File: config.mk
export PLATFORM = asap7
export DESIGN_NAME = shift_right_seq_flat
export DESIGN_NICKNAME = d
export VERILOG_FILES = /design/src/rtl/shift_right_seq_if.sv /design/src/rtl/shift_right_seq.sv /design/src/flat_wrapper.sv
export SDC_FILE = /design/constraint.sdc
export NUM_CORES = 1
export LEC_CHECK = 0
export BUFFER_PORTS_ARGS = -buffer_cell BUFx4_ASAP7_75t_R
export CAP_MARGIN = 0
export CORE_UTILIZATION = 59
export CORNER = TC
export DETAILED_ROUTE_END_ITERATION = 8
export MAX_ROUTING_LAYER = M5
export PLACE_DENSITY = 0.85
export SYNTH_ARGS = -nofsm -noshare
export SYNTH_HDL_FRONTEND = slang
export SYNTH_SLANG_ARGS = --single-unit
File: constraint.sdc
# times in ps, capacitances in fF
create_clock -name i_clock -period 380 [get_ports i_clock]
set_clock_uncertainty 15 [all_clocks]
set_input_delay 114 -clock i_clock [delete_from_list [all_inputs] [get_ports i_clock]]
set_output_delay 114 -clock i_clock [all_outputs]
set_load 0.5 [all_outputs]
File: src/rtl/shift_right_seq_if.sv
// Start/ready handshake and result bus between the execute stage and the
// multicycle right shifter.
interface shift_right_seq_if;
    logic        start;
    logic [31:0] in;
    logic [4:0]  shamt;
    logic        arith;
    logic        ready;
    logic        busy;
    logic        done;
    logic [31:0] out;

    modport master (
        output start, in, shamt, arith,
        input  ready, busy, done, out
    );

    modport slave (
        input  start, in, shamt, arith,
        output ready, busy, done, out
    );
endinterface

File: src/rtl/shift_right_seq.sv
// Multicycle 32-bit srl/sra: one power-of-two stage (16,8,4,2,1) per clock,
// result registered on the last stage and flagged by a one-cycle done pulse.
//
// state   | meaning
// IDLE    | ready for a new operand; start accepted here only
// SHIFT   | applying stage r_stg (0..4); out written on stage 4
// DONE    | done pulse; always returns to IDLE
module shift_right_seq (
    input  logic                    i_clock,
    input  logic                    i_reset_n,
    shift_right_seq_if.slave        bus
);

    localparam logic [1:0] S_IDLE  = 2'd0;
    localparam logic [1:0] S_SHIFT = 2'd1;
    localparam logic [1:0] S_DONE  = 2'd2;

    logic [1:0]  r_state;
    logic [31:0] r_data;
    logic [4:0]  r_amt;
    logic        r_fill;
    logic [2:0]  r_stg;
    logic [31:0] r_out;

    logic        w_active;
    logic [31:0] w_shifted;
    logic [31:0] w_stage;

    // Stage k shifts by 16>>k and is enabled by amount bit 4-k.
    always_comb begin
        w_active  = 1'b0;
        w_shifted = r_data;
        case (r_stg)
            3'd0: begin
                w_active  = r_amt[4];
                w_shifted = {{16{r_fill}}, r_data[31:16]};
            end
            3'd1: begin
                w_active  = r_amt[3];
                w_shifted = {{8{r_fill}}, r_data[31:8]};
            end
            3'd2: begin
                w_active  = r_amt[2];
                w_shifted = {{4{r_fill}}, r_data[31:4]};
            end
            3'd3: begin
                w_active  = r_amt[1];
                w_shifted = {{2{r_fill}}, r_data[31:2]};
            end
            3'd4: begin
                w_active  = r_amt[0];
                w_shifted = {r_fill, r_data[31:1]};
            end
            default: begin
                w_active  = 1'b0;
                w_shifted = r_data;
            end
        endcase
        w_stage = w_active ? w_shifted : r_data;
    end

    always_ff @(posedge i_clock or negedge i_reset_n) begin
        if (!i_reset_n) begin
            r_state <= S_IDLE;
            r_data  <= 32'h0;
            r_amt   <= 5'd0;
            r_fill  <= 1'b0;
            r_stg   <= 3'd0;
            r_out   <= 32'h0;
        end else begin
            case (r_state)
                S_IDLE: begin
                    if (bus.start) begin
                        r_data  <= bus.in;
                        r_amt   <= bus.shamt;
                        r_fill  <= bus.arith & bus.in[31];
                        r_stg   <= 3'd0;
                        r_state <= S_SHIFT;
                    end
                end
                S_SHIFT: begin
                    r_data <= w_stage;
                    r_stg  <= r_stg + 3'd1;
                    if (r_stg == 3'd4) begin
                        r_out   <= w_stage;
                        r_state <= S_DONE;
                    end
                end
                S_DONE: begin
                    r_state <= S_IDLE;
                end
                default: begin
                    r_state <= S_IDLE;
                end
            endcase
        end
    end

    // Status is decoded straight from state so reset takes effect immediately.
    assign bus.ready = (r_state == S_IDLE);
    assign bus.busy  = (r_state == S_SHIFT) || (r_state == S_DONE);
    assign bus.done  = (r_state == S_DONE);
    assign bus.out   = r_out;

endmodule

File: src/flat_wrapper.sv
// flat-port wrapper written by rule: the top's interface ports become plain ports
module shift_right_seq_flat 
  (i_clock, i_reset_n, bus_start, bus_in, bus_shamt, bus_arith, bus_ready, bus_busy, bus_done, bus_out);
  shift_right_seq_if bus_i ();
  input  logic i_clock;
  input  logic i_reset_n;
  input wire logic [$bits(bus_i.start)-1:0] bus_start;
  input wire logic [$bits(bus_i.in)-1:0] bus_in;
  input wire logic [$bits(bus_i.shamt)-1:0] bus_shamt;
  input wire logic [$bits(bus_i.arith)-1:0] bus_arith;
  output wire logic [$bits(bus_i.ready)-1:0] bus_ready;
  output wire logic [$bits(bus_i.busy)-1:0] bus_busy;
  output wire logic [$bits(bus_i.done)-1:0] bus_done;
  output wire logic [$bits(bus_i.out)-1:0] bus_out;
  assign bus_i.start = bus_start;
  assign bus_i.in = bus_in;
  assign bus_i.shamt = bus_shamt;
  assign bus_i.arith = bus_arith;
  assign bus_ready = bus_i.ready;
  assign bus_busy = bus_i.busy;
  assign bus_done = bus_i.done;
  assign bus_out = bus_i.out;
  shift_right_seq u_core (.i_clock(i_clock), .i_reset_n(i_reset_n), .bus(bus_i));
endmodule
File: asap7_excerpts/config.mk
# Excerpt of asap7/config.mk
# A value set with ?= is a default, which the design's own settings replace.
export DONT_USE_CELLS          = *x1p*_ASAP7* *xp*_ASAP7*
export DONT_USE_CELLS          += SDF* ICG*
export IO_PLACER_H             ?= M4
export IO_PLACER_V             ?= M5
export PLACE_DENSITY ?= 0.60
export MIN_ROUTING_LAYER       ?= M2
export MIN_CLK_ROUTING_LAYER   ?= M4
export MAX_ROUTING_LAYER       ?= M7
File: asap7_excerpts/tech.lef
# Excerpt of asap7/lef/asap7_tech_1x_201209.lef
LAYER M2
  TYPE ROUTING ;
  DIRECTION HORIZONTAL ;
  WIDTH 0.018 ;
  PITCH 0.045 0.036 ;
END M2
LAYER M3
  TYPE ROUTING ;
  DIRECTION VERTICAL ;
  PITCH 0.036 ;
  WIDTH 0.018 ;
END M3
LAYER M4
  TYPE ROUTING ;
  DIRECTION HORIZONTAL ;
  PITCH 0.048 ;
  WIDTH 0.024 ;
END M4
LAYER M5
  TYPE ROUTING ;
  DIRECTION VERTICAL ;
  PITCH 0.048 ;
  WIDTH 0.024 ;
END M5
LAYER M6
  TYPE ROUTING ;
  DIRECTION HORIZONTAL ;
  PITCH 0.064 ;
  WIDTH 0.032 ;
END M6
LAYER M7
  TYPE ROUTING ;
  DIRECTION VERTICAL ;
  PITCH 0.064 ;
  WIDTH 0.032 ;
  TYPE ROUTING ;
  DIRECTION VERTICAL ;
END M7
# Excerpt of asap7/lef/asap7sc7p5t_28_R_1x_220121a.lef
SITE asap7sc7p5t
  CLASS CORE ;
  SIZE 0.054 BY 0.270 ;
END asap7sc7p5t
File: asap7_excerpts/setRC.tcl
# Excerpt of asap7/setRC.tcl
# kohm/um and fF/um, for estimates until the routed wires are extracted.
set_layer_rc -layer M2 -resistance 4.62311E-02 -capacitance 1.84542E-01
set_layer_rc -layer M3 -resistance 3.63251E-02 -capacitance 1.53955E-01
set_layer_rc -layer M4 -resistance 2.03083E-02 -capacitance 1.89434E-01
set_layer_rc -layer M5 -resistance 1.93005E-02 -capacitance 1.71593E-01
set_layer_rc -layer M6 -resistance 1.18619E-02 -capacitance 1.76146E-01
set_layer_rc -layer M7 -resistance 1.25311E-02 -capacitance 1.47030E-01
set_wire_rc -signal -resistance 3.23151E-02 -capacitance 1.73323E-01
set_wire_rc -clock -resistance 5.13971E-02 -capacitance 1.44549E-01
File: asap7_excerpts/cells.lib
/* Excerpt of the cell library that the flow read, with its values unchanged. It holds, for a
   selection of cell families, the type with the most total area after synthesis of run 1. Some
   cells of the worst setup path after layout of run 1 are included. Some of that path's arcs have
   their delay table, with only the index points near the path's slews and loads. Where several
   tables fit an arc's edges, the slowest sets its delay; tables that set no delay on this path are
   left out. Further tables are examples, with their first few index points only. All files have the
   units and conditions of the first. Everything else is left out. */
/* asap7/lib/NLDM/asap7sc7p5t_AO_RVT_TT_nldm_211120.lib.gz */
library (asap7sc7p5t_AO_RVT_TT_nldm_211120) {
  delay_model : table_lookup;
  capacitive_load_unit (1,ff);
  leakage_power_unit : "1pW";
  time_unit : "1ps";
  voltage_unit : "1V";
  nom_temperature : 25;
  nom_voltage : 0.7;
  operating_conditions (PVT_0P7V_25C) {
    process : 1;
    temperature : 25;
    voltage : 0.7;
  }
  lu_table_template (delay_template_7x7_x1) {
    variable_1 : input_net_transition;
    variable_2 : total_output_net_capacitance;
  }
  cell (AO21x2_ASAP7_75t_R) {
    area : 0.10206;
    pin (Y) {
      direction : output;
      function : "(A1 * A2) + (B)";
      timing () {
        related_pin : "A2";
        timing_sense : positive_unate;
        timing_type : combinational;
        cell_rise (delay_template_7x7_x1) {
          index_1 ("10, 20");
          index_2 ("5.76, 11.52");
          values ( \
            "31.8689, 43.641", \
            "34.9262, 46.6933" \
          );
        }
      }
    }
    pin (A1) {
      direction : input;
      capacitance : 0.556339;
    }
    pin (A2) {
      direction : input;
      capacitance : 0.5718;
    }
    pin (B) {
      direction : input;
      capacitance : 0.572446;
    }
  }
  cell (AO222x2_ASAP7_75t_R) {
    area : 0.17496;
    leakage_power () {
      value : 205.099;
    }
    pin (Y) {
      direction : output;
      function : "(A1 * A2) + (B1 * B2) + (C1 * C2)";
      timing () {
        related_pin : "B1";
        timing_sense : positive_unate;
        timing_type : combinational;
        when : "(A1 * !A2 * B2 * !C1 * !C2)";
        cell_rise (delay_template_7x7_x1) {
          index_1 ("80, 160");
          index_2 ("1.44, 2.88");
          values ( \
            "45.3742, 49.4714", \
            "57.4984, 61.8962" \
          );
        }
      }
    }
    pin (A1) {
      direction : input;
      capacitance : 0.547959;
    }
    pin (A2) {
      direction : input;
      capacitance : 0.514666;
    }
    pin (B1) {
      direction : input;
      capacitance : 0.544398;
    }
    pin (B2) {
      direction : input;
      capacitance : 0.499046;
    }
    pin (C1) {
      direction : input;
      capacitance : 0.589144;
    }
    pin (C2) {
      direction : input;
      capacitance : 0.545787;
    }
  }
}
/* asap7/lib/NLDM/asap7sc7p5t_INVBUF_RVT_TT_nldm_220122.lib.gz */
library (asap7sc7p5t_INVBUF_RVT_TT_nldm_211120) {
  lu_table_template (delay_template_7x7_x1) {
    variable_1 : input_net_transition;
    variable_2 : total_output_net_capacitance;
  }
  cell (BUFx2_ASAP7_75t_R) {
    area : 0.0729;
    leakage_power () {
      value : 136.426;
    }
    pin (Y) {
      direction : output;
      function : "A";
    }
    pin (A) {
      direction : input;
      capacitance : 0.534279;
    }
  }
  cell (BUFx6f_ASAP7_75t_R) {
    area : 0.1458;
    pin (Y) {
      direction : output;
      function : "A";
      timing () {
        related_pin : "A";
        timing_sense : positive_unate;
        timing_type : combinational;
        cell_rise (delay_template_7x7_x1) {
          index_1 ("40, 80, 160");
          index_2 ("11.52, 23.04, 46.08");
          values ( \
            "31.4782, 39.4574, 54.9336", \
            "38.4662, 46.4557, 61.9693", \
            "47.886, 55.9021, 71.342" \
          );
        }
      }
    }
    pin (A) {
      direction : input;
      capacitance : 1.20287;
    }
  }
  cell (INVx1_ASAP7_75t_R) {
    area : 0.04374;
    leakage_power () {
      value : 51.1588;
    }
    pin (Y) {
      direction : output;
      function : "!A";
    }
    pin (A) {
      direction : input;
      capacitance : 0.619928;
    }
  }
}
/* asap7/lib/NLDM/asap7sc7p5t_OA_RVT_TT_nldm_211120.lib.gz */
library (asap7sc7p5t_OA_RVT_TT_nldm_211120) {
  lu_table_template (delay_template_7x7_x1) {
    variable_1 : input_net_transition;
    variable_2 : total_output_net_capacitance;
  }
  cell (OA211x2_ASAP7_75t_R) {
    area : 0.11664;
    leakage_power () {
      value : 158.446;
    }
    pin (Y) {
      direction : output;
      function : "(A1 * B * C) + (A2 * B * C)";
    }
    pin (A1) {
      direction : input;
      capacitance : 0.488092;
    }
    pin (A2) {
      direction : input;
      capacitance : 0.516908;
    }
    pin (B) {
      direction : input;
      capacitance : 0.393812;
    }
    pin (C) {
      direction : input;
      capacitance : 0.404454;
    }
  }
  cell (OA21x2_ASAP7_75t_R) {
    area : 0.10206;
    pin (Y) {
      direction : output;
      function : "(A1 * B) + (A2 * B)";
      timing () {
        related_pin : "A2";
        timing_sense : positive_unate;
        timing_type : combinational;
        cell_rise (delay_template_7x7_x1) {
          index_1 ("20, 40");
          index_2 ("23.04, 46.08, 92.16");
          values ( \
            "69.8954, 115.543, 206.698", \
            "75.3931, 120.895, 212.078" \
          );
        }
      }
    }
    pin (A1) {
      direction : input;
      capacitance : 0.554684;
    }
    pin (A2) {
      direction : input;
      capacitance : 0.584891;
    }
    pin (B) {
      direction : input;
      capacitance : 0.572654;
    }
  }
}
/* asap7/lib/NLDM/asap7sc7p5t_SEQ_RVT_TT_nldm_220123.lib */
library (asap7sc7p5t_SEQ_RVT_TT_nldm_220123) {
  lu_table_template (delay_template_7x7) {
    variable_1 : input_net_transition;
    variable_2 : total_output_net_capacitance;
  }
  power_lut_template (passive_power_template_7x1) {
    variable_1 : input_transition_time;
  }
  cell (DFFASRHQNx1_ASAP7_75t_R) {
    area : 0.37908;
    leakage_power () {
      value : 288.555;
    }
    pin (QN) {
      direction : output;
      function : "IQN";
      timing () {
        related_pin : "CLK";
        timing_sense : non_unate;
        timing_type : rising_edge;
        cell_rise (delay_template_7x7) {
          index_1 ("20, 40");
          index_2 ("5.76, 11.52");
          values ( \
            "84.197, 108.496", \
            "89.7751, 114.05" \
          );
        }
      }
    }
    pin (CLK) {
      direction : input;
      capacitance : 0.462899;
      internal_power () {
        when : "(!D * !RESETN * !SETN * !QN)";
        rise_power (passive_power_template_7x1) {
          index_1 ("5, 10");
          values ( \
            "0.267014, 0.264108" \
          );
        }
      }
    }
    pin (D) {
      direction : input;
      capacitance : 0.561679;
    }
    pin (RESETN) {
      direction : input;
      capacitance : 0.73979;
    }
    pin (SETN) {
      direction : input;
      capacitance : 1.07945;
    }
    ff (IQN,IQNN) {
      clear : "!SETN";
      clocked_on : "CLK";
      next_state : "!D";
      preset : "!RESETN";
    }
  }
}
/* asap7/lib/NLDM/asap7sc7p5t_SIMPLE_RVT_TT_nldm_211120.lib.gz */
library (asap7sc7p5t_SIMPLE_RVT_TT_nldm_211120) {
  lu_table_template (delay_template_7x7_x1) {
    variable_1 : input_net_transition;
    variable_2 : total_output_net_capacitance;
  }
  cell (AND2x2_ASAP7_75t_R) {
    area : 0.08748;
    pin (Y) {
      direction : output;
      function : "(A * B)";
      timing () {
        related_pin : "B";
        timing_sense : positive_unate;
        timing_type : combinational;
        cell_rise (delay_template_7x7_x1) {
          index_1 ("40, 80");
          index_2 ("1.44, 2.88");
          values ( \
            "29.1856, 32.8519", \
            "35.9253, 39.6315" \
          );
        }
      }
    }
    pin (A) {
      direction : input;
      capacitance : 0.483326;
    }
    pin (B) {
      direction : input;
      capacitance : 0.526322;
    }
  }
}
---- After elaboration in Yosys (flattened, before gate mapping) ----
Index checks and enable logic that the tools add are counted.
cells by class
  reduce and logical (&&, ||, !) cells .... 8
  add/sub/neg operators ................... 1
  bitwise logic cells ..................... 1
  eq/ne operators ......................... 8
  multiplexer cells ....................... 10
operators by type and width
  kind                                                                      number
  32-bit one-hot mux with 5 select lines                                    1
  32-bit 2-to-1 mux                                                         2
  32-bit one-hot mux with 2 select lines                                    1
  2-bit AND reduction                                                       4
  3-bit by 2-bit == test with 1-bit output (second input constant)          2
  3-bit one-hot mux with 2 select lines                                     1
  1-bit one-hot mux with 5 select lines                                     1
  2-bit 2-to-1 mux                                                          2
  2-bit one-hot mux with 2 select lines                                     1
  3-bit by 1-bit adder with 3-bit output (second input constant)            1
  3-bit by 1-bit == test with 1-bit output (second input constant)          1
  3-bit == test (second input constant)                                     1
  3-bit zero test                                                           1
  3-bit 2-to-1 mux                                                          1
  2-bit by 1-bit == test with 1-bit output (second input constant)          1
  2-bit == test (second input constant)                                     1
  2-bit zero test                                                           1
  2-bit by 1-bit inequality test with 1-bit output (second input constant)  1
  2-bit inequality test (second input constant)                             1
  2-bit nonzero test                                                        1
  1-bit AND                                                                 1
  1-bit logical OR                                                          1
word-level totals
  output and inout bits ................... 35
  bits in registers ....................... 75
  logic and storage cells ................. 34
  bits of input ports ..................... 41

---- Longest topological paths before layout ----
Gate-level depths: netlist of run 1.
  depth after elaboration ................. 4
  depth in mapped cells ................... 8
  mapped depth without buffers ............ 7

---- Worst setup path before layout of run 1 ----
Ideal clock, no wire load.
  path type ............................... reg-to-output
  start point ............................. register u_core.r_state[0]
  end point ............................... output bus_busy
  arrival time ............................ 178.5 ps
  slack ................................... 72.5 ps
  cell stages (with the launch flop) ...... 5
  required time ........................... 251.0 ps
  buffers on the path ..................... 1
  path through ............................ DFFASRHQNx1 INVx2 AND2x4 BUFx2 OR2x2
between the ends
  cells in the longest elaborated chain, start to end .. 2
ends and longest elaborated chain
  element                                                                           line                    RTL
  start: declaration                                                                shift_right_seq.sv:18   logic [1:0] r_state;
  start signal: assignment                                                          shift_right_seq.sv:64   r_state <= S_IDLE;
  start signal: assignment                                                          shift_right_seq.sv:78   r_state <= S_SHIFT;
  start signal: assignment                                                          shift_right_seq.sv:86   r_state <= S_DONE;
  2-bit by 1-bit == test with 1-bit output / 2-bit == test (equally long branches)  shift_right_seq.sv:101  assign bus.busy = (r_state == S_SHIFT) || (r_state == S_DONE);
  1-bit logical OR *                                                                shift_right_seq.sv:101
  end: declaration                                                                  flat_wrapper.sv:12      output wire logic [$bits(bus_i.busy)-1:0] bus_busy;
Every way passes the cells marked *; elsewhere a longest branch is shown, timed or not.

---- Worst setup path after layout of run 1 ----
  start point ............................. register u_core.r_stg[2]
  end point ............................... register u_core.r_data[20]
between the ends
  cells in the longest elaborated chain, start to end .. 4
ends and longest elaborated chain
  element                                                                                                 line                   RTL
  start: declaration                                                                                      shift_right_seq.sv:22  logic [2:0] r_stg;
  start signal: assignment                                                                                shift_right_seq.sv:83  r_stg <= r_stg + 3'd1;
  3-bit == test, or another cell as far along                                                             shift_right_seq.sv:33  case (r_stg)
  32-bit one-hot mux with 5 select lines / 1-bit one-hot mux with 5 select lines (equally long branches)  shift_right_seq.sv:33
  32-bit 2-to-1 mux *                                                                                     shift_right_seq.sv:59  w_stage = w_active ? w_shifted : r_data;
  32-bit one-hot mux with 2 select lines *                                                                shift_right_seq.sv:71  case (r_state)
  end signal: assignment                                                                                  shift_right_seq.sv:74  r_data <= bus.in;
  end signal: assignment                                                                                  shift_right_seq.sv:82  r_data <= w_stage;
  end: declaration                                                                                        shift_right_seq.sv:19  logic [31:0] r_data;
Marked as above.
A chain may end at the register's enable or synchronous reset.

---- The excerpt's cells in the synthesized netlist of run 1 ----
instances and area
  cell                           number  total area (um^2)
  DFFASRHQNx1                    75      28.431
  AO222x2                        32      5.599
  OA211x2                        27      3.149
  INVx1                          67      2.931
  BUFx2                          40      2.916
  AND2x2                         17      1.487
  OA21x2                         13      1.327
  BUFx6f                         3       0.437
  AO21x2                         2       0.204
  types not in the excerpt (32)  276     30.283
  all cells                      552     76.764

---- Cell delays on the worst setup path of the routed design of run 1 ----
Extracted parasitics: loads include the wires, and delays are computed at the effective capacitance, not at the whole load.
start of the path
  path type ............................... reg-to-reg
  clock arrival at the launching flip-flop .. 64.7 ps
arcs
  cell         pins       edges         wire delay to the input (ps)  input slew (ps)  fanout  load capacitance (fF)  cell delay (ps)  arrival at the output (ps)
  DFFASRHQNx1  CLK -> QN  rise -> rise  0.0                           22.5             8       8.38                   95.6             160.4
  BUFx6f       A -> Y     rise -> rise  0.8                           88.3             35      26.46                  48.7             209.8
  AND2x2       B -> Y     rise -> rise  2.0                           47.3             3       2.44                   32.9             244.7
  AO21x2       A2 -> Y    rise -> rise  0.2                           17.1             9       6.25                   34.6             279.5
  OA21x2       A2 -> Y    rise -> rise  0.6                           33.8             30      23.25                  70.9             351.1
  AO222x2      B1 -> Y    rise -> rise  7.9                           116.5            1       0.74                   48.8             407.9
end of the path
  arrival time ............................ 407.9 ps
  required time ........................... 412.8 ps
  slack ................................... 4.9 ps

==> impl.org, run 1 <==
** Run status
- The run finished with clean final reports.

** Finish
- Summing all flip-flop and latch instances after layout gives ~28 µm².
- Final core occ :: just over 70%
- In the layout the commonest cells are BUFx4 (84), DFFASRHQNx1 (75), TIEHIx1 (75).
- # fillers :: 667
- The library cell used most frequently in the layout, excluding fill and tap cells, is BUFx4.
- The area growth from synthesis to layout is 17.3%.
- The net count of the finished layout is roughly 720.
- Fraction of layout cells with a size suffix above 1 :: 34.9%
- The finished layout holds 767 standard cells, fillers aside.
- The multi-input combinational cells in the finished layout cover a total of 40.6 µm².
- The repair_antennas step left the layout with diodes totalling 0.

** Hold path
- Along the worst hold path, the cell count comes to 1.
- The startpoint identified for the worst hold timing path is u_core.bus.out[21].
- The worst hold path belongs to the class reg -> reg.
- Destination of the worst hold path :: u_core.bus.out[21]

** STA
- Count of endpoints failing setup in the final report :: 0
- Unrepaired setup endpoints after global routing :: false
- Measured against its own limit, the worst slew margin works out to 29.7%.
- Max Transition Viols Final :: 0
- Max frequency :: 2.67 GHz
- At the pin with the least slew margin, the transition time is 225 ps.
- The clock period could shrink to between 300 and 400 ps.
- Share of the clock period used by the worst path after layout :: 98.7%
- Summed over all failing endpoints, the final setup total negative slack is 0 ps.
- The hold violation count in the final report came to 0.

** Power and ir drop
- Dividing total power by cell area gives a power density of 20500 mW/mm².
- Static leakage :: 63.1 nW
- Max VDD drop :: 6.35 mV

** Job
- Number of max-cap violations :: 0

** Global routing
- The via count of the first global-routing pass came to 5940.
- Entering global routing, the biggest net connects 76 pins.
- Wire length of the first global-routing pass :: around 3100 µm
- In the global route stage, overall resource usage came out at 18.3%.
- For this run the aggregate overflow at the end of global routing stands at 0.

** Worst setup path
- Ordered list of cells on the worst path :: BUFx6f, AND2x2, AO21x2, OA21x2, AO222x2
- Worst setup slack for register-to-register paths :: 5 ps
- The worst setup path is launched from a flop.
- Count of buffer and inverter cells on the critical path :: 1
- In this design, the largest share of critical-path delay is due to compound AO/OA/AOI/OAI gates.
- In this run the worst path has a maximum fanout of 35.
- Data arrives at the worst endpoint at 408 ps.
- Setup crit end kind :: flop
- Worst R2R End :: u_core.r_data[20]
- Cell with the biggest individual delay on the critical path :: DFFASRHQNx1
- CP Data Required Time :: 413 ps
- The setup path with the least slack is of type reg -> reg.
- Peak per-stage delay on the critical path :: 96 ps
- Counting cells, the worst reg-to-reg path comes to 5.
- R2R Path Start :: u_core.r_stg[2]
- In this run the number of cells on the critical path is 5.

** Synth
- After Yosys synthesis, XOR and XNOR cells account for 0% of the synthesized area.
- Number of warnings reported in the yosys synthesis log :: 1
- Complex-gate fraction of the synthesized area :: around a third
- Adder and majority cell fraction of the synthesized area :: 0%
- Counting flops and latches in the post-synthesis netlist gives 75.
- The cell count after synthesis came out at roughly 550.
- The synthesized netlist occupies a cell area of about 77 µm².
- Avg Cell Area, Syn :: 0.139 µm²
- Area share of and/or/nand/nor cells after synthesis :: 17.9%
- After synthesis, flip-flops and latches occupy approximately 37% of the total area.
- Number of distinct library cell variants in the gate-level netlist after synthesis :: 41
- Dominant combinational cell family by area after synthesis :: compound AO/OA/AOI/OAI gates

** Floorplanning
- Width of the die :: 13.4 µm
- Number of core rows :: 41
- Die outline height :: 13.4 µm
- Once the floorplan was initialized, standard cells occupied 61.1% of the core.
- Pin placement for this block handled 76 I/O pins.
- Area of the placeable core :: 126 µm²
- The die covers around 180 µm².

** Routing
- WL final :: 2040 µm
- Via Count :: 6597
- Post-detailed-route DRC marker count :: 0
- Detail Route Antenna Nets :: 0
- Dividing the detail-routed via count by the number of cells gives 8.60.
- Average wire per standard cell :: 2.66 µm
- Drt pass-1 iters :: 5
- Violation count after the first detailed-routing iteration :: 299

** CTS
- The clock reaches the later pin of the worst-skew pair after 67 ps.
- Hold-fix buffers, CTS :: 0
- Clock-pin slew was measured on the worst setup and hold paths at approximately 23 ps.
- TritonCTS created 9 clock buffers.
- Clk sinks :: 75
- Max H-tree Level :: 3
- TritonCTS built the clock tree.
- CTS root buf :: BUFx4
- No sink is reached through more buffers than the 2 on the longest clock path.

** Placement
- Port Buf Inserts :: 75
- Summed over all nets, the half-perimeter wirelength after detailed placement is 1490 µm.
- Routability-driven placement finished with a final weighted congestion of 0.701.
- Including well taps, the total number of placed cells is 750.
## worst max-delay path by stage
stage	startpoint	to	slack (ps)
5_1_grt	u_core.r_state[1]	bus_busy	0.6
2_1_floorplan	u_core.r_state[0]	bus_busy	73
3_3_place_gp	u_core.r_stg[2]	u_core.r_data[28]	24
4_1_cts	u_core.r_state[0]	bus_busy	4
6_report	u_core.r_stg[2]	u_core.r_data[20]	5
3_5_place_dp	u_core.r_stg[2]	u_core.r_data[0]	16
## metrics by stage
step / cell area (µm²) / power (W) / hold slack (ps) / setup slack [ps]
3_3_place_gp: 87.9 / 0.00163 / 49.1 / 23.5
2_1_floorplan: 80.0 / 0.00144 / 45.9 / 72.5
4_1_cts: 90.0 / 0.00182 / 48.5 / 3.93
5_1_grt: 90.1 / 0.00190 / 49.4 / 0.569
3_5_place_dp: 87.9 / 0.00165 / 48.6 / 16.1
6_report: 90.1 / 0.00185 / 48.9 / 4.88
## cell families after synthesis
logic type             Yosys count
flip-flops                      75
buffers and inverters          127
AO/OA/AOI/OAI                  206
AND/OR/NAND/NOR                143
other                            1
## state kept, by name, indices dropped and copies added (netlist names)
name / cells
u_core.r_stg: 3
u_core.bus.out: 32
u_core.r_fill: 1
u_core.r_data: 32
u_core.r_state: 2
u_core.r_amt: 5
## cell usage after synthesis
cell type	instances	share of area, %
AND2x2	17	1.9
AND2x4	2	0.38
AND3x1	17	1.9
AND3x2	1	0.13
AND4x1	3	0.40
AND5x1	14	2.1
AO211x2	1	0.30
AO21x1	50	5.7
AO21x2	2	0.27
AO221x1	16	3.0
AO222x2	32	7.3
AO22x1	5	0.85
AO31x2	2	0.61
AO32x1	14	2.1
AO33x2	1	0.19
AOI211x1	2	0.46
AOI21x1	8	1.2
AOI221x1	14	3.7
BUFx2	40	3.8
BUFx3	11	1.3
BUFx4f	1	0.15
BUFx6f	3	0.57
DFFASRHQNx1	75	37
INVx1	67	3.8
INVx2	3	0.23
INVx3	1	0.095
INVx4	1	0.11
NAND2x1	20	2.3
NAND2x2	3	0.57
NOR2x1	24	2.7
NOR3x1	1	0.21
OA211x2	27	4.1
OA21x2	13	1.7
OA33x2	2	0.38
OAI21x1	6	0.91
OAI22x1	11	2.1
OR2x2	17	1.9
OR3x1	5	0.57
OR4x1	11	1.5
OR5x1	8	1.2
TIEHIx1	1	0.057
## report_power, final
group          internal (W)  leakage [nW]  switching (W)  total, W
sequential         0.000382          12.8      0.0000986  0.000480
clock             0.0000932          2.47      0.0000811  0.000174
combinational      0.000571          47.9       0.000620   0.00119
total               0.00105          63.1       0.000799   0.00185
## timing repair
item	4_1_cts	5_1_grt
pin swaps	0	0
setup buffers	1	1
endpoints found under the setup margin	1	1
resized for setup	1	0
## layer usage
layer | vias to the layer above | track usage (%) | wire length (µm)
M3 | 730 | 29.3 | 1030
M7 | - | - | 0
M4 | 99 | 4.81 | 340
M2 | 3490 | 30.5 | 596
M1 | 2278 | - | -
M5 | 0 | 3.68 | 71
M6 | 0 | - | 0
## area by class of cell
type	count	share of cell area [%]
timing repair buffer	99	11.3
tap	82	2.65
clock buffer	15	2.14
multi-input combinational	349	45.1
sequential	75	31.6
tie	75	3.64
inverter	72	3.63
Power figures use the tool's default switching activity.
==> run 2: changes to the inputs <==
Settings changed: CORE_UTILIZATION 59 to 60, CTS_BUF_LIST set to BUFx8_ASAP7_75t_R, PLACE_DENSITY 0.85 to 0.87.
==> run 2 against run 1 <==
Effect of this change:
- power rose by 0.60%
- core utilization rose by 0.71 points
- critical path depth fell by 1
- routed wire length fell by 0.20%
- clock power rose by 5%
- critical path type is now reg -> out
- critical endpoint is now bus_busy
- sequential share of layout area barely moved
- cell area barely moved
- first-iteration DRC count fell by 16%
- global-route usage fell by 0.10 points
==> impl.org, run 2 (same netlist as run 1, synthesis figures left out) <==
** Global routing
- Wire length of the first global-routing pass :: 3130 µm (was 3150 µm)
- Vias in the first global route :: 5815 (was 5940)
- The leftover overflow at the end of global routing is 0 (unchanged).
- Total routing usage reported by global routing :: 18.2% (was 18.3%)
- The pin count of the biggest net entering global routing was 76 (unchanged).

** Finish
- Number of nets in the layout :: 723 (was 722)
- Top library cells by usage in the layout, fill and taps aside: BUFx4 (75), DFFASRHQNx1 (75), TIEHIx1 (75) (was BUFx4 (84), DFFASRHQNx1 (75), TIEHIx1 (75)).
- Final Cell Area :: 90.1 µm² (about the same)
- The final instance count without filler cells was 769 (was 767).
- Sequential cell area :: 28.4 µm² (unchanged)
- Fraction of layout cells with a size suffix above 1 :: 34.9% (about the same)
- The number of antenna diodes is 0 (unchanged).
- # fillers :: 639 (was 667)
- Growth of design area from synthesis to finish :: 17.4% (was 17.3%)
- Multi-input logic area :: 40.6 µm² (about the same)

** CTS
- Max H-tree Level :: 3 (unchanged)
- Clk Latency, worst-skew pair :: 56 ps (was 67 ps)
- The buffer cell driving the clock tree root is BUFx8 (was BUFx4).
- Number of gates resized after cts :: 0 (was 1)
- The count of clock tree sinks is 75 (unchanged).
- The CTS buffer count was 9 (unchanged).
- The buffer levels on the longest clock path is 2 (unchanged).
- The clock slew at the register clock pins of the worst setup and hold paths came to 16 ps (was 23 ps).
- Clock tree from TritonCTS :: done (unchanged)
- The number of setup buffers added after CTS was 0 (was 1).
- The count of hold buffers inserted by post-cts repair is 0 (unchanged).

** Floorplanning
- Width of the die :: 13.3 µm (was 13.4 µm)
- Total I/O pin count :: 76 (unchanged)
- The die area is 177 µm² (was 180 µm²).
- Area of the placeable core :: 124 µm² (was 126 µm²)
- Die outline height :: 13.3 µm (was 13.4 µm)
- The effective utilization at floorplan came to 61.7% (was 61.1%).
- The number of placement rows came to 41 (unchanged).

** Routing
- The count of TritonRoute iterations in the first routing pass came to 4 (was 5).
- The total via count in the routed design is 6718 (was 6597).
- The via density per instance was 8.74 (was 8.60).
- The aggregate routed wire length is 2030 µm (was 2040 µm).
- The post-detailed-route count of antenna-violating nets was 0 (unchanged).
- Average wire per standard cell :: 2.64 µm (was 2.66 µm)
- The DRC violation count after routing came to 0 (unchanged).
- Violation count after the first detailed-routing iteration :: 252 (was 299)

** Worst setup path
- Count of buffer and inverter cells on the critical path :: 2 (was 1)
- The logic depth of the worst register-to-register path came to 5 (unchanged).
- Cell class contributing the biggest share of worst-path delay :: flip-flops (was compound AO/OA/AOI/OAI gates)
- Setup Crit Path Kind :: reg -> out (was reg -> reg)
- Arrival time at the worst endpoint :: 233 ps (was 408 ps)
- The critical-path cell with the highest stage delay is DFFASRHQNx1 (unchanged).
- Peak per-stage delay on the critical path :: 74 ps (was 96 ps)
- The type of element capturing the critical path was an output pin (was flop).
- Critical Path Stages :: 4 (was 5)
- Crit path launch type :: flop (unchanged)
- The data required time of the critical path is 251 ps (was 413 ps).
- Maximum net fanout on the critical path :: 5 (was 35)
- Ordered list of cells on the worst path :: INVx2, AND2x4, OR2x2, BUFx4 (was BUFx6f, AND2x2, AO21x2, OA21x2, AO222x2)

** STA
- The fraction of the cycle the final worst path needs was 95.3% (was 98.7%).
- The slew of the pin with the lowest slew margin was 212 ps (was 225 ps).
- The count of final setup violators was 0 (unchanged).
- Worst setup slack after layout :: 17.7 ps (was 4.88 ps)
- Relative max-transition margin :: 33.7% (was 29.7%)
- Max frequency :: 2.76 GHz (was 2.67 GHz)
- The total count of max-transition violations in the final report is 0 (unchanged).
- Final count of hold timing violations :: 0 (unchanged)
- Unrepaired setup endpoints after global routing: false (unchanged).
- The final critical delay including setup and external delays came to 362 ps (was 375 ps).
- Total Negative Setup Slacks :: 0 ps (unchanged)

** Placement
- Placed Cells :: 753 (was 750)
- Dpl cell area :: 88.0 µm² (was 87.9 µm²)
- Pre-CTS WS :: 28.7 ps (was 16.1 ps)
- The routability-driven placement congestion ratio was 0.726 (was 0.701).
- HPWL after detailed placement :: 1460 µm (was 1490 µm)
- The count of input and output buffers came to 75 (unchanged).

** Power and ir drop
- The cell area power density was 20600 mW/mm² (was 20500 mW/mm²).
- The worst voltage drop across the vdd grid is 10.6 mV (was 6.35 mV).
- The final total power came to 0.00186 W (was 0.00185 W).
- The static leakage power came to 63.0 nW (was 63.1 nW).

** Run status
- Run status: finished, final reports clean (unchanged).

** Hold path
- Cells on Worst Hold Path :: 1 (unchanged)
- The type of the most critical hold path is reg -> reg (unchanged).

** Job
- Number of max-cap violations :: 0 (unchanged)
-- run 2: changes by cell type in the layout (fill, tap and decap cells not counted), moves of 2 or more --
cell / previous run / this run
BUFx4: 84 / 75
BUFx10: 4 / 1
BUFx3: 19 / 23
BUFx6f: 3 / 1
BUFx8: 3 / 10
INVx2: 3 / 6
-- run 2: power by group --
group	switching, W	leakage (nW)	internal [W]
clock network	0.0000878	2.75	0.0000937
logic	0.000621	47.4	0.000568
registers	0.000103	12.8	0.000384
total	0.000812	63.0	0.00104
-- run 2: worst paths after layout --
check | from | to | slack (ps)
worst max-delay path | u_core.r_state[0] | bus_busy | 18
worst min-delay path | u_core.bus.out[21] | u_core.bus.out[21] | 49
worst max register to register | u_core.r_stg[0] | u_core.r_data[8] | 18
worst min register to register | u_core.bus.out[21] | u_core.bus.out[21] | 49
max in group asynchronous | i_reset_n | u_core.bus.out[3] | 221
min in group asynchronous | i_reset_n | u_core.r_amt[2] | 68
-- run 2: layout make-up --
type | count | share of cell area [%]
Tie cell | 75 | 3.64
Inverter | 72 | 3.62
Clock inverter | 6 | 0.421
Clock buffer | 10 | 1.94
Timing Repair Buffer | 100 | 11.1
Tap cell | 82 | 2.65
Multi-Input combinational cell | 349 | 45.0
Sequential cell | 75 | 31.6
-- run 2: through the flow --
stage	util (%)	hold slack (ps)
after global placement	70.8	49.3
after detailed placement	70.8	47.8
final	72.5	48.7
after floorplan	-	45.9
after global routing	72.5	51.3
after CTS	72.5	49.1
-- run 2: routing by layer --
| metal | wire length, µm | global-route usage [%] |
|---|---|---|
| M2 | 584 | 31.3 |
| M6 | 0 | - |
| M5 | 89 | 4.92 |
| M4 | 349 | 3.38 |
| M7 | 0 | - |
| M3 | 1010 | 28.6 |
==> run 3: changes to the inputs <==
Clock period 380 ps to 340 ps, I/O delays scaled along.
==> run 3 against run 2 <==
Effect of this change:
- clock power is 7% higher
- hold slack better by 0.96 ps
- power rose by 13%
- sequential cell count did not move
- final cell count is 1.4% higher
- die area did not move
- count of clock-buffer cells in the layout decreased by 1
- routed wire length up 0.89%
- via count fell by 0.49%
- worst setup slack got worse by 13 ps
- global-route usage is 0.24 points higher
- cell area rose by 1.2%
- critical path type is now reg -> reg
==> impl.org, run 3 (same netlist as run 1, synthesis figures left out) <==
** Power and ir drop
- The cell area power density came to 23100 mW/mm² (was 20600 mW/mm²).
- The static leakage power was 64.7 nW (was 63.0 nW).
- The switching power share of the total was 43.5% (was 43.7%).
- The worst voltage drop across the vdd grid came to 11.5 mV (was 10.6 mV).
- The internal power of the cells is 0.00119 W (was 0.00104 W).
- The power spent charging and discharging nets is 0.000915 W (was 0.000812 W).
- Part of the total power dissipated in sequential elements :: 25.3% (was 26.2%)
- The combinational power share is 65.5% (was 64.0%).
- Relative contribution of the clock network to total power :: 9.2% (was 9.8%)

** Worst setup path
- The type of element capturing the critical path is a flop (was output pin).
- The reg-to-reg startpoint is u_core.r_stg[1] (was u_core.r_stg[0]).
- The data required time of the critical path is 375 ps (was 251 ps).
- The arrival time of data at the critical path endpoint is 371 ps (was 233 ps).
- Maximum net fanout on the critical path :: 28 (was 5)
- The classification of the worst setup path is reg -> reg (was reg -> out).
- The nature of the critical path startpoint was a flop (unchanged).
- The worst setup path startpoint was u_core.r_stg[1] (was u_core.r_state[0]).

** STA
- After layout, the worst path uses 98.7% of the clock period.
- Relative max-transition margin :: 41.4% (was 33.7%)
- Worst setup slack after layout :: 4.36 ps (was 17.7 ps)
- Final count of hold timing violations :: 0 (unchanged)
- Counting I/O delays and the setup requirement, the final critical path takes 336 ps.
- Unrepaired setup endpoints after global routing: false (unchanged).
- Max frequency :: a little under 3 GHz
- The total count of max-transition violations in the final report is 0 (unchanged).
- Transition time of the tightest slew-check pin :: 187 ps (was 212 ps)
- Count of endpoints failing setup in the final report :: 0 (unchanged)

** Global routing
- The all-layer global routing usage was 18.4% (was 18.2%).
- The wire length of the first global-routing pass is 3150 µm (was 3130 µm).
- Largest net degree at the start of global routing :: 76 (unchanged)
- Vias in the first global route :: 5831 (was 5815)
- The leftover overflow at the end of global routing was 0 (unchanged).

** Routing
- Number of vias per cell after detailed routing :: 8.57 (was 8.74)
- Average wire per standard cell :: 2.63 µm (was 2.64 µm)
- Post-route M2 wirelength :: 607 µm (was 584 µm)
- The total via count in the routed design came to 6685 (was 6718).
- The count of TritonRoute iterations in the first routing pass is 4 (unchanged).
- Detail Route Antenna Nets :: 0 (unchanged)
- The routed length on M3 came to 1030 µm (was 1010 µm).
- The initial DRC count came to 288 (was 252).
- The M4 wire length was 349 µm (unchanged).
- WL final :: 2050 µm (was 2030 µm)
- The DRC violation count after routing was 0 (unchanged).
- The top routing layer in use is M5 (unchanged).

** Placement
- The pre-CTS setup slack was -2.38 ps (was 28.7 ps).
- The routability-driven placement congestion ratio came to 0.706 (was 0.726).
- The detailed placer's ending HPWL is 1460 µm (about the same).
- The count of input and output buffers is 75 (unchanged).

** CTS
- The TritonCTS clock tree was done (unchanged).
- The buffer levels on the longest clock path was 2 (unchanged).
- CTS root buf :: BUFx8 (unchanged)
- Number of buffers inserted during clock tree synthesis :: 9 (unchanged)
- Clk Latency, worst-skew pair :: 55 ps (was 56 ps)
- The count of clock tree sinks was 75 (unchanged).
- The H-tree level count was 3 (unchanged).
- Hold-fix buffers, CTS :: 0 (unchanged)
- The clock slew at the register clock pins of the worst setup and hold paths came to 17 ps (was 16 ps).

** Finish
- Final core occ :: 73.3% (was 72.5%)
- The number of antenna diodes came to 0 (unchanged).
- Number of nets in the layout :: 734 (was 723)
- The register area is 28.4 µm² (unchanged).
- Fraction of layout cells with a size suffix above 1 :: 35.8% (was 34.9%)
- Top library cells by usage in the layout, fill and taps aside: BUFx4 (75), DFFASRHQNx1 (75), TIEHIx1 (75) (unchanged).
- # fillers :: 643 (was 639)
- The area overhead of the layout relative to synthesis came to 18.8% (was 17.4%).
- The area taken by multi-input logic gates was 40.7 µm² (was 40.6 µm²).

** Floorplanning
- Total die area :: 177 µm² (unchanged)
- The die height is 13.3 µm (unchanged).
- Area of the placeable core :: 124 µm² (unchanged)
- Width of the die :: 13.3 µm (unchanged)
- The effective utilization at floorplan came to 61.7% (unchanged).
- The number of placement rows was 41 (unchanged).
- The top-level I/O count is 76 (unchanged).

** Hold path
- Hold crit path type :: reg -> reg (unchanged)
- The hold path startpoint is u_core.bus.out[21] (unchanged).

** Job
- The max-capacitance violation count is 0 (unchanged).

** Run status
- Run status :: finished, final reports clean (unchanged)
-- run 3: power by group through the flow --
stage          Clock [W]  Combinational, W  Sequential, W
2_1_floorplan          0           0.00109       0.000512
3_3_place_gp           0           0.00131       0.000538
3_5_place_dp           0           0.00133       0.000540
4_1_cts         0.000193           0.00134       0.000533
5_1_grt         0.000202           0.00142       0.000537
6_report        0.000194           0.00138       0.000532
-- run 3: timing repair --
item / CTS / global route
endpoints found under the setup margin: 16 / 8
setup buffers: 2 / 4
cloned: 1 / 0
endpoints found under the hold margin: 0 / 0
gates resized for setup: 0 / 0
-- run 3: layer usage --
| metal | vias up | global-route usage [%] |
|---|---|---|
| M7 | - | - |
| M6 | 0 | - |
| M5 | 0 | 3.69 |
| M4 | 88 | 4.50 |
| M3 | 786 | 28.8 |
| M2 | 3506 | 32.0 |
| M1 | 2305 | - |
-- run 3: layout make-up --
type                            instances  area share, %
Inverter                               72           3.58
Multi-Input combinational cell        350           44.6
Tap cell                               82           2.62
Tie cell                               75           3.60
Sequential cell                        75           31.2
Clock buffer                            9           1.73
Clock inverter                          7          0.480
Timing Repair Buffer                  110           12.2
-- run 3: worst paths after layout --
path / end / slack, ps / cells after the start
max reg2reg: u_core.bus.out[13] / 4 / 7
min in group asynchronous: u_core.r_amt[3] / 65 / 1
min: u_core.bus.out[21] / 50 / 1
max in group asynchronous: u_core.r_data[0] / 199 / 1
min reg2reg: u_core.bus.out[21] / 50 / 1
max: u_core.bus.out[13] / 4 / 7
-- run 3: metrics by stage --
stage	instance area [µm²]	power, W	TNS [ps]	hold WS (ps)	cells
floorplan	80.0	0.00160	0	45.9	626
global placement	88.5	0.00185	0	49.0	757
detailed placement	88.5	0.00187	-4.61	48.4	757
CTS	90.8	0.00207	0	49.8	776
global route	91.2	0.00216	0	52.1	780
finish	91.2	0.00210	0	49.7	780
-- run 3: critical path: stages (launching register included) --
cell and delay [ps]:
DFFASRHQNx1 64, BUFx6f 30, BUFx6f 38, NOR2x1 22, AO22x1 29, AO221x1 36, OR5x1 48, OA211x2 37
